### src/rtl/rob_defs.sv
// rob_defs: shared ROB result type, writeback requester count and requester id type.
package rob_defs;
  localparam int WB_NUM_REQ = 3;
  typedef logic [$clog2(WB_NUM_REQ)-1:0] t_wb_req_id;
  typedef struct packed {
    logic [5:0]  robid;
    logic        exc;
    logic [31:0] data;
  } t_rob_result;
endpackage

### src/rtl/rob_wb_fifo.sv
// rob_wb_fifo: per-requester result buffer with push, pop, head and occupancy count.
module rob_wb_fifo
  import rob_defs::*;
#(
  parameter int DEPTH = 2
) (
  input  logic                         clk,
  input  logic                         rst_n,
  input  logic                         push_i,
  input  logic                         pop_i,
  input  t_rob_result                  data_i,
  output t_rob_result                  head_o,
  output logic [$clog2(DEPTH+1)-1:0]   count_o
);
  localparam int PW = $clog2(DEPTH);
  localparam int CW = $clog2(DEPTH + 1);
  t_rob_result   mem_q [DEPTH];
  logic [PW-1:0] wr_q, rd_q;
  logic [CW-1:0] count_q;
  always_ff @(posedge clk or negedge rst_n)
    if (!rst_n) begin
      wr_q    <= '0;
      rd_q    <= '0;
      count_q <= '0;
    end else begin
      if (push_i) wr_q <= wr_q + 1'b1;
      if (pop_i) rd_q <= rd_q + 1'b1;
      count_q <= count_q + CW'(push_i) - CW'(pop_i);
    end
  always_ff @(posedge clk)
    if (push_i) mem_q[wr_q] <= data_i;
  assign head_o  = mem_q[rd_q];
  assign count_o = count_q;
endmodule

### src/rtl/rob_wb_arb.sv
// rob_wb_arb: buffers execution-unit writebacks and delivers one per cycle to the ROB.
// Define ROB_WB_ARB_FIXED_PRIO_EN for fixed priority (requester 0 highest) instead of round-robin.
module rob_wb_arb
  import rob_defs::*;
#(
  parameter int NUM_REQ    = WB_NUM_REQ,
  parameter int FIFO_DEPTH = 2
) (
  input  logic                       clk,
  input  logic                       reset,
  input  logic [NUM_REQ-1:0]         req_valid_rb0,
  input  t_rob_result                req_result_rb0 [NUM_REQ],
  output logic [NUM_REQ-1:0]         req_ready_rb0,
  output logic                       ro_valid_rb0,
  output t_rob_result                ro_result_rb0,
  output logic [$clog2(NUM_REQ)-1:0] grant_id_rb0
);
  localparam int IDW = $clog2(NUM_REQ);
  localparam int CW  = $clog2(FIFO_DEPTH + 1);
  t_rob_result        head [NUM_REQ];
  logic [CW-1:0]      cnt [NUM_REQ];
  logic [NUM_REQ-1:0] nonempty;
  logic [IDW-1:0]     sel, grant_q;
  logic               any;
  for (genvar g = 0; g < NUM_REQ; g++) begin : g_buf
    assign req_ready_rb0[g] = reset && (cnt[g] < CW'(FIFO_DEPTH));
    assign nonempty[g]      = cnt[g] != '0;
    rob_wb_fifo #(.DEPTH(FIFO_DEPTH)) u_fifo (
      .clk     (clk),
      .rst_n   (reset),
      .push_i  (req_valid_rb0[g] && req_ready_rb0[g]),
      .pop_i   (any && (sel == IDW'(g))),
      .data_i  (req_result_rb0[g]),
      .head_o  (head[g]),
      .count_o (cnt[g])
    );
  end
`ifdef ROB_WB_ARB_FIXED_PRIO_EN
  always_comb begin
    sel = grant_q;
    any = 1'b0;
    for (int k = NUM_REQ - 1; k >= 0; k--)
      if (nonempty[k]) begin
        sel = IDW'(k);
        any = 1'b1;
      end
  end
`else
  logic [IDW-1:0] last_q;
  // Descending scan so the nearest requester after last grant wins.
  always_comb begin
    sel = grant_q;
    any = 1'b0;
    for (int k = NUM_REQ; k >= 1; k--)
      if (nonempty[(int'(last_q) + k) % NUM_REQ]) begin
        sel = IDW'((int'(last_q) + k) % NUM_REQ);
        any = 1'b1;
      end
  end
  always_ff @(posedge clk or negedge reset)
    if (!reset) last_q <= IDW'(NUM_REQ - 1);
    else if (any) last_q <= sel;
`endif
  assign ro_valid_rb0  = any;
  assign ro_result_rb0 = any ? head[sel] : '0;
  assign grant_id_rb0  = any ? sel : grant_q;
  always_ff @(posedge clk or negedge reset)
    if (!reset) grant_q <= '0;
    else grant_q <= grant_id_rb0;
`ifdef ASSERT
  always_ff @(posedge clk)
    if (reset) assert ((req_valid_rb0 & ~req_ready_rb0) == '0)
      else $error("rob_wb_arb: request valid while buffer not ready, result dropped");
`endif
endmodule

### config.mk
export PLATFORM = asap7
export DESIGN_NAME = rob_wb_arb
export DESIGN_NICKNAME = d
export VERILOG_FILES = /design/src/rtl/rob_defs.sv /design/src/rtl/rob_wb_fifo.sv /design/src/rtl/rob_wb_arb.sv
export SDC_FILE = /design/constraint.sdc
export NUM_CORES = 1
export LEC_CHECK = 0
export BUFFER_PORTS_ARGS = -buffer_cell BUFx2_ASAP7_75t_R
export CAP_MARGIN = 0
export CORE_MARGIN = 3
export CORE_UTILIZATION = 45
export CORNER = BC
export CTS_CLUSTER_DIAMETER = 15
export CTS_CLUSTER_SIZE = 10
export DETAILED_ROUTE_END_ITERATION = 10
export PLACE_DENSITY = 0.67
export REMOVE_ABC_BUFFERS = 1
export SYNTH_ARGS = -nofsm -noshare
export SYNTH_HDL_FRONTEND = slang
export SYNTH_SLANG_ARGS = --single-unit
### constraint.sdc
# times in ps, capacitances in fF
create_clock -name clk -period 540 [get_ports clk]
set_clock_uncertainty 15 [all_clocks]
set_input_delay 108 -clock clk [delete_from_list [all_inputs] [get_ports clk]]
set_output_delay 108 -clock clk [all_outputs]
set_load 10 [all_outputs]
# --- Word-level counts from Yosys, hierarchy flattened ---
# Memory sizes are Yosys's and may differ from the RTL's.
# Cells that the tools add are included.
# W data, S select, Z words.
word_totals:
  regBits: 16
  ramBits: 234
  input_bits: 122
  output_inout_bits: 45
  memories: 3
op_classes:
  addsub: 15
  n_div: 3
  magnitude_cmp: 7
  n_eq_ne: 2
  n_mux: 26
  bitwise: 1
  reduce_logical: 13
mem_list:
  columns: ["memory", "depth", "width", "rd", "rd_clocked_by_memory_dff", "write_ports", "line", "text"]
  rows:
  - ["g_buf[0].u_fifo.mem_q", 2, 39, 1, 0, 1, "rob_wb_fifo.sv:17", "t_rob_result mem_q [DEPTH];"]
  - ["g_buf[1].u_fifo.mem_q", 2, 39, 1, 0, 1, "rob_wb_fifo.sv:17", null]
  - ["g_buf[2].u_fifo.mem_q", 2, 39, 1, 0, 1, "rob_wb_fifo.sv:17", null]
op_table:
  columns: ["cell", "count"]
  rows:
  - ["$mux W39", 3]
  - ["$lt A32 B4 Y1 const B", 3]
  - ["$mod A32 B3 Y32 const B", 3]
  - ["$bmux W39 S2", 1]
  - ["$mux W1", 15]
  - ["$logic_and A1 B1 Y1", 9]
  - ["$mux W2", 4]
  - ["$add A1 B1 Y1 const B", 6]
  - ["$add A2 B1 Y2", 3]
  - ["$add A2 B2 Y3 const B", 2]
  - ["$bmux W1 S2", 3]
  - ["$lt A2 B2 Y1 const B", 3]
  - ["$reduce_bool A2 Y1", 3]
  - ["$sub A2 B1 Y2", 3]
  - ["$add A2 B1 Y3 const B", 1]
  - ["$ge A3 B3 Y1 const B", 1]
  - ["$not A2 Y3", 1]
  - ["$eq A2 B1 Y1 const B", 1]
  - ["$eq A2 B2 Y1 const B", 1]
  - ["$logic_not A2 Y1", 1]

# --- Logic depth before layout (Yosys ltp) ---
# Gate-level depths: netlist of run 1.
depth:
  depth_word: 13
  ltp_mapped: 9
  ltp_nobuf: 6

# --- By module ---
# From an unflattened synthesis of run 1, not the netlist that was laid out.
hier_totals:
  hier_cells: 1337
  area_unflattened_um2: 172.423
modules_own_cells:
  columns: ["mod", "n_inst", "cells_per_inst", "area_per_inst_um2", "seq_area_each_um2"]
  rows:
  - ["rob_wb_fifo", 3, 405, 52.430, 24.261]
  - ["rob_wb_arb", 1, 122, 15.134, 1.516]

# --- Worst setup path after synthesis of run 1 ---
# Ideal clock, no wire load.
synth_timing:
  path_kind: "flip-flop to output port"
  startpoint: "reg g_buf[1].u_fifo.count_q[0]"
  endpoint: "out ro_result_rb0[33] in the netlist's numbering"
  arrival_time_ps: 243.9
  required_time_ps: 417.0
  slack_ps: 173.1
  path_stages_with_launch: 8
  path_buffers: 1
  path_cell_list: "DFFASRHQNx1 > AND2x2 > AND2x2 > INVx2 > BUFx2 > OA211x2 > OA211x2 > AO21x1"
synth_lines:
  columns: ["element", "line", "text"]
  rows:
  - ["start, declared", "rob_wb_fifo.sv:19", "logic [CW-1:0] count_q;"]
  - ["start signal, assigned", "rob_wb_fifo.sv:28", "count_q <= count_q + CW'(push_i) - CW'(pop_i);"]
  - ["end, declared", "rob_wb_arb.sv:15", "output t_rob_result ro_result_rb0,"]

==> flow_summary_export.csv, run 1 <==
group,metric,value,unit
timing,max-slew-margin-rel,29.7,%
clock_tree,cts_tree,"done",
place,place.port_buffers,166,
routing,drt-wirelength-per-cell,2.88,um
timing,setup_violations,0,
finish,final_common_cell,"AO21x1",
die,die_height,25.7,um
finish,most-common-layout-cells,"AO21x1 (344), DFFHQNx1 (234), NOR2x1 (232), BUFx2 (170), OA211x2 (117)",
worst_setup_path,max_incr_delay_on_cp,68,ps
outcome,run_status,"finished, final reports clean",
worst_setup_path,crit_slowest_cell,"INVx3",
worst_setup_path,cp_data_arrival_time,400,ps
finish,area_growth_syn_to_layout,9.16,%
logic_synthesis,syn_avg_cell_area,0.130,um^2
worst_setup_path,timing.reg2reg.setup_slack,253,ps
global_routing,grt_usage,8.10,%
logic_synthesis,post_synthesis_share_of_cell_area_spent_on_xor_and_xnor_gates,1.19,%
clock_tree,cts_post_setup_buffers_inserted,0,
place,finalWeightedCongestion,0.585,
timing,report.final.slew_viol_count,0,
timing,tightest_slew,225,ps
global_routing,m2_usage,16.3,%
routing,vias,12400,
routing,post_drt_via_cell_ratio,7.71,
routing,routed_wirelength,4650,um
logic_synthesis,synth_comb_area_leader,"compound AO/OA/AOI/OAI gates",
worst_setup_path,r2r_depth,4,
worst_setup_path,r2r_end,"grant_q[0]",
timing,final.min_clock_period,523,ps
worst_setup_path,cp_data_required_time,417,ps
worst_setup_path,cp-end-kind,"output port",
place,hpwlAfterDp,3350,um
logic_synthesis,synth_compound_area_share,30.6,%
clock_tree,cts_made_buffers,28,
die,std_cell_rows,72,
global_routing,global_route.peak_usage_layer,"M2",
flow_run,maxCapViolations,0,
global_routing,grt_pass1_wl,6790,um
worst_setup_path,kind_of_cell_with_the_highest_combined_delay_on_the_critical_path,"compound AO/OA/AOI/OAI gates",
routing,drt_first_iter_violations,302,
finish,sequential_cell_area,74.3,um^2
logic_synthesis,syn_area,175,um^2
clock_tree,post_cts_hold_buffer_count,0,
routing,detail_route.drc_violations,0,
die,total_i_o_pin_count,167,
finish,multi_input_logic_area,90.3,um^2
logic_synthesis,synth.ff_latch_count,250,
timing,max_freq,1910,MHz
finish,num-fill-cells,1990,
finish,final_net_count,1589,
clock_tree,post_cts.resized_instances,0,
logic_synthesis,postSynth.asyncResetShare,6.40,%
worst_setup_path,worstPathMaxFanout,41,
logic_synthesis,syn_inst,1349,
global_routing,first_global_vias,11300,
logic_synthesis,yosys_most_used_dff,"DFFHQNx1",
timing,finalHoldViolCount,0,
finish,finalCoreUtilization,50.0,%
timing,grt_setup_unrepaired,"no",
routing,antenna_violating_nets_post_route,0,
clock_tree,clkTransAtPathRegs,14,ps
die,die-width,25.7,um
clock_tree,clock_tree.htree_level_count,1,
logic_synthesis,ys.warnings.count,1,
logic_synthesis,seq_area_frac_synth,42.3,%
global_routing,use_m3,15.8,%
die,die_area,663,um^2
worst_setup_path,criticalPathCategory,"reg -> out",
clock_tree,clk-insertion-delay-late,76,ps
timing,layout_worst_path_cycle_share,96.9,%
finish,post_route_cells_drive_above_1_share,32.0,%
worst_setup_path,worst_r2r_startpoint,"last_q[1]",
global_routing,grt_max_degree,79,
logic_synthesis,synth_fa_ha_area_share,0,%
worst_setup_path,timing.critical_path.from_type,"register",
clock_tree,clock_tree.buffer_depth,3,
die,fp.coreArea,383,um^2
die,initial_core_utilization,45.8,%
clock_tree,total_number_of_clock_tree_sinks,250,
clock_tree,cts_root_buffer,"BUFx4",
logic_synthesis,ys_types,31,
worst_setup_path,critical_path.n_buffers_inverters,2,
logic_synthesis,synth-simple-area-share,19.6,%
finish,diodes,0,
global_routing,grt-ovfl-total,0,
worst_setup_path,cp_cell_sequence,"XOR2x2, AO21x1, OA21x2, INVx3, AOI211x1, AO21x2, BUFx2",
timing,setup_tns,0,ps
routing,dr.pass1.iters,4,
worst_setup_path,cp.depth,7,
min_path,hold_path.class,"in -> async",
global_routing,use_m4,4.03,%
layout make-up:
| class | instances | share of cell area (%) |
|---|---|---|
| multi-input combinational | 932 | 47.1 |
| sequential | 250 | 38.8 |
| timing repair buffer | 189 | 7.52 |
| clock buffer | 33 | 2.82 |
| tap | 144 | 2.19 |
| inverter | 50 | 1.16 |
| tie | 16 | 0.365 |
sequential cells by signal, summed over array words and instances (netlist names):
name and count:
g_buf.u_fifo.mem_q 234, g_buf.u_fifo.count_o 6, g_buf.u_fifo.rd_q 3, g_buf.u_fifo.wr_q 3, grant_q 2, last_q 2
cell usage after synthesis (2+ instances only):
cell type | count | area [um^2]
BUFx2 | 110 | 8.02
AND4x1 | 2 | 0.204
AO21x2 | 8 | 0.816
OR2x2 | 5 | 0.437
AO21x1 | 344 | 30.1
OAI21x1 | 2 | 0.233
BUFx6f | 3 | 0.437
OA211x2 | 117 | 13.6
INVx2 | 2 | 0.117
AND2x2 | 90 | 7.87
AND3x1 | 6 | 0.525
AOI21x1 | 2 | 0.233
AOI211x1 | 39 | 6.82
XNOR2x2 | 11 | 1.76
NOR2x1 | 234 | 20.5
OR3x1 | 6 | 0.525
DFFASRHQNx1 | 16 | 6.07
INVx1 | 48 | 2.10
XOR2x2 | 2 | 0.321
NAND2x1 | 48 | 4.20
DFFHQNx1 | 234 | 68.2
BUFx3 | 3 | 0.262
OA21x2 | 9 | 0.919
cell families after synthesis:
family	after synthesis
AO/OA/AOI/OAI	527
buffers and inverters	166
other	1
XOR/XNOR	13
flip-flops	250
AND/OR/NAND/NOR	392
per-stage QoR:
step,hold WS (ps),area [um^2],worst slack (ps),cells
after floorplan,28.3,167,44.1,1248
after global placement,29.2,186,88.9,1581
after detailed placement,29.3,186,84.9,1581
after CTS,23.2,192,2.29,1614
after global routing,21.0,192,1.45,1614
final,24.5,192,16.7,1614
worst max-delay path by stage:
stage                         start           endpoint  slack (ps)
after CTS                 last_q[1]  ro_result_rb0[31]           2
after detailed placement  last_q[1]  ro_result_rb0[31]          85
after global routing      last_q[1]  ro_result_rb0[29]           1
final                     last_q[1]  ro_result_rb0[34]          17
after floorplan           last_q[1]   ro_result_rb0[0]          44
after global placement    last_q[1]  ro_result_rb0[29]          89
metal layers:
layer	routed length [um]	vias to the layer above
M7	0	-
M1	-	4809
M3	2140	733
M6	0	0
M2	1600	6754
M4	585	142
M5	332	0
Power of run 1 is not shown: default switching activity piles up to over one toggle a cycle in this logic, so the estimate is an artifact.
==> run 2: changes to the inputs <==
--- a/config.mk
+++ b/config.mk
@@ -8,12 +8,12 @@
 export BUFFER_PORTS_ARGS = -buffer_cell BUFx2_ASAP7_75t_R
 export CAP_MARGIN = 0
 export CORE_MARGIN = 3
-export CORE_UTILIZATION = 45
+export CORE_UTILIZATION = 55
 export CORNER = BC
 export CTS_CLUSTER_DIAMETER = 15
 export CTS_CLUSTER_SIZE = 10
 export DETAILED_ROUTE_END_ITERATION = 10
-export PLACE_DENSITY = 0.67
+export PLACE_DENSITY = 0.77
 export REMOVE_ABC_BUFFERS = 1
 export SYNTH_ARGS = -nofsm -noshare
 export SYNTH_HDL_FRONTEND = slang
==> run 2 against run 1 <==
Cell area shrank 0.33%. Count of clock-buffer cells in the layout increased by 1. Cell count decreased by 0.93%. Register-to-register slack improved by 8 ps. Global-route usage grew 0.59 points. Die area down 14%. Core utilization increased by 11 points. Sequential share of layout area grew 0.13 points. First-iteration DRC count is 22% higher. Via count shrank 1.3%. Setup slack better by 2.1 ps. Critical endpoint is now ro_result_rb0[32]. Largest cell class unchanged.
==> flow_summary_export.csv, run 2 (synthesized netlist as in run 1, its figures left out) <==
group,metric,value,unit
outcome,run_status,"finished, final reports clean",
die,die-width,23.9,um
die,fp.coreArea,313,um^2
worst_setup_path,r2r_depth,4,
worst_setup_path,cp_data_arrival_time,398,ps
finish,final_net_count,1587,
timing,report.final.slew_viol_count,0,
routing,drt-wirelength-per-cell,2.65,um
die,initial_core_utilization,56.1,%
min_path,hold_path.class,"in -> async",
timing,setup_violations,0,
finish,num-fill-cells,1681,
die,die_area,569,um^2
global_routing,grt_pass1_wl,6290,um
worst_setup_path,criticalPathCategory,"reg -> out",
finish,most-common-layout-cells,"AO21x1 (344), DFFHQNx1 (234), NOR2x1 (232), BUFx2 (171), OA211x2 (117)",
die,total_i_o_pin_count,167,
timing,tightest_slew,225,ps
place,finalWeightedCongestion,0.631,
finish,sequential_cell_area,74.3,um^2
place,place_ws,88.7,ps
global_routing,grt-ovfl-total,0,
finish,post_route_cells_drive_above_1_share,32.0,%
routing,vias,12300,
timing,finalHoldViolCount,0,
worst_setup_path,worst_r2r_startpoint,"last_q[1]",
clock_tree,clk-insertion-delay-late,75,ps
die,die_height,23.9,um
routing,dr.pass1.iters,6,
timing,grt_setup_unrepaired,"no",
worst_setup_path,critical_path.n_buffers_inverters,2,
timing,layout_worst_path_cycle_share,96.5,%
routing,antenna_violating_nets_post_route,0,
timing,final.min_clock_period,521,ps
die,std_cell_rows,65,
worst_setup_path,timing.reg2reg.setup_slack,261,ps
clock_tree,clkTransAtPathRegs,13,ps
finish,diodes,0,
place,hpwlAfterDp,3050,um
flow_run,maxCapViolations,0,
clock_tree,cts_post_setup_buffers_inserted,0,
timing,least_setup_slack_across_all_paths_after_layout,18.8,ps
worst_setup_path,cp-end-kind,"output port",
worst_setup_path,r2r_end,"grant_q[0]",
place,place.port_buffers,166,
routing,post_drt_via_cell_ratio,7.67,
clock_tree,cts_made_buffers,28,
finish,largest_register,"g_buf.u_fifo.mem_q",
worst_setup_path,worstPathMaxFanout,41,
timing,max-slew-margin-rel,29.8,%
clock_tree,clock_tree.buffer_depth,3,
worst_setup_path,cp_cell_sequence,"XOR2x2, AO21x1, OA21x2, INVx3, AOI211x1, AO21x2, BUFx2",
clock_tree,cts_tree,"done",
global_routing,first_global_vias,11200,
clock_tree,cts_root_buffer,"BUFx4",
clock_tree,clock_tree.htree_level_count,1,
worst_setup_path,max_incr_delay_on_cp,66,ps
timing,max_freq,1920,MHz
global_routing,grt_max_degree,57,
timing,setup_tns,0,ps
worst_setup_path,timing.critical_path.from_type,"register",
finish,final_common_cell,"AO21x1",
finish,largest_register_ffs,234,
finish,area_growth_syn_to_layout,8.81,%
routing,drt_first_iter_violations,368,
routing,detail_route.drc_violations,0,
finish,multi_input_logic_area,90.3,um^2
worst_setup_path,kind_of_cell_with_the_highest_combined_delay_on_the_critical_path,"compound AO/OA/AOI/OAI gates",
clock_tree,total_number_of_clock_tree_sinks,250,
routing,routed_wirelength,4240,um
global_routing,grt_usage,8.69,%
worst_setup_path,cp_data_required_time,417,ps
worst_setup_path,crit_slowest_cell,"INVx3",
[run 2: cell count changes in the layout (fill, tap and decap cells not counted)]
| cell | delta |
|---|---|
| BUFx2 | +1 |
| BUFx6f | -2 |
[run 2: how the worst max path moves through the flow]
stage	from	slack, ps	end	cells after the start
6_report	last_q[1]	19	ro_result_rb0[32]	7
5_1_grt	last_q[1]	7	ro_result_rb0[30]	7
4_1_cts	last_q[1]	8	ro_result_rb0[31]	7
3_5_place_dp	last_q[1]	89	ro_result_rb0[31]	7
3_3_place_gp	last_q[1]	92	ro_result_rb0[29]	7
2_1_floorplan	last_q[1]	44	ro_result_rb0[0]	6
[run 2: repair_timing]
| action | in CTS | in global routing |
|---|---|---|
| hold endpoints to repair | 0 | 0 |
| hold buffers | 0 | 0 |
| gates resized for setup | 0 | 1 |
| setup endpoints to repair | 0 | 39 |
[run 2: layer usage]
layer,wire [um],vias up,GRT usage (%),share of wire (%)
M3,1880,732,16.3,44
M5,359,0,4.44,8.5
M1,-,4806,-,-
M4,571,164,4.15,13
M7,0,-,0,0
M6,0,0,0,0
M2,1430,6570,17.9,34
[run 2: final cells by class]
cell class	instances	share of cell area (%)
multi-input combinational	932	47.3
sequential	250	38.9
timing repair buffer	187	7.39
clock buffer	34	2.87
tap	130	1.99
inverter	50	1.17
tie	16	0.367
[run 2: metrics by stage]
stage | utilization (%) | hold slack, ps | instance area [um^2] | cells
6_report | 61.1 | 25.2 | 191 | 1599
5_1_grt | 61.1 | 22.4 | 191 | 1599
4_1_cts | 61.0 | 23.8 | 191 | 1599
3_5_place_dp | 59.3 | 29.0 | 185 | 1565
3_3_place_gp | 59.3 | 29.0 | 185 | 1565
2_1_floorplan | - | 28.3 | 167 | 1248
[run 2: worst reg2reg max path: stages, from the launching register on]
cell and delay, ps:
DFFASRHQNx1 61, XOR2x2 33, AO21x1 18, OA21x2 46, INVx3 75
Power of run 2 is left out for the same reason.
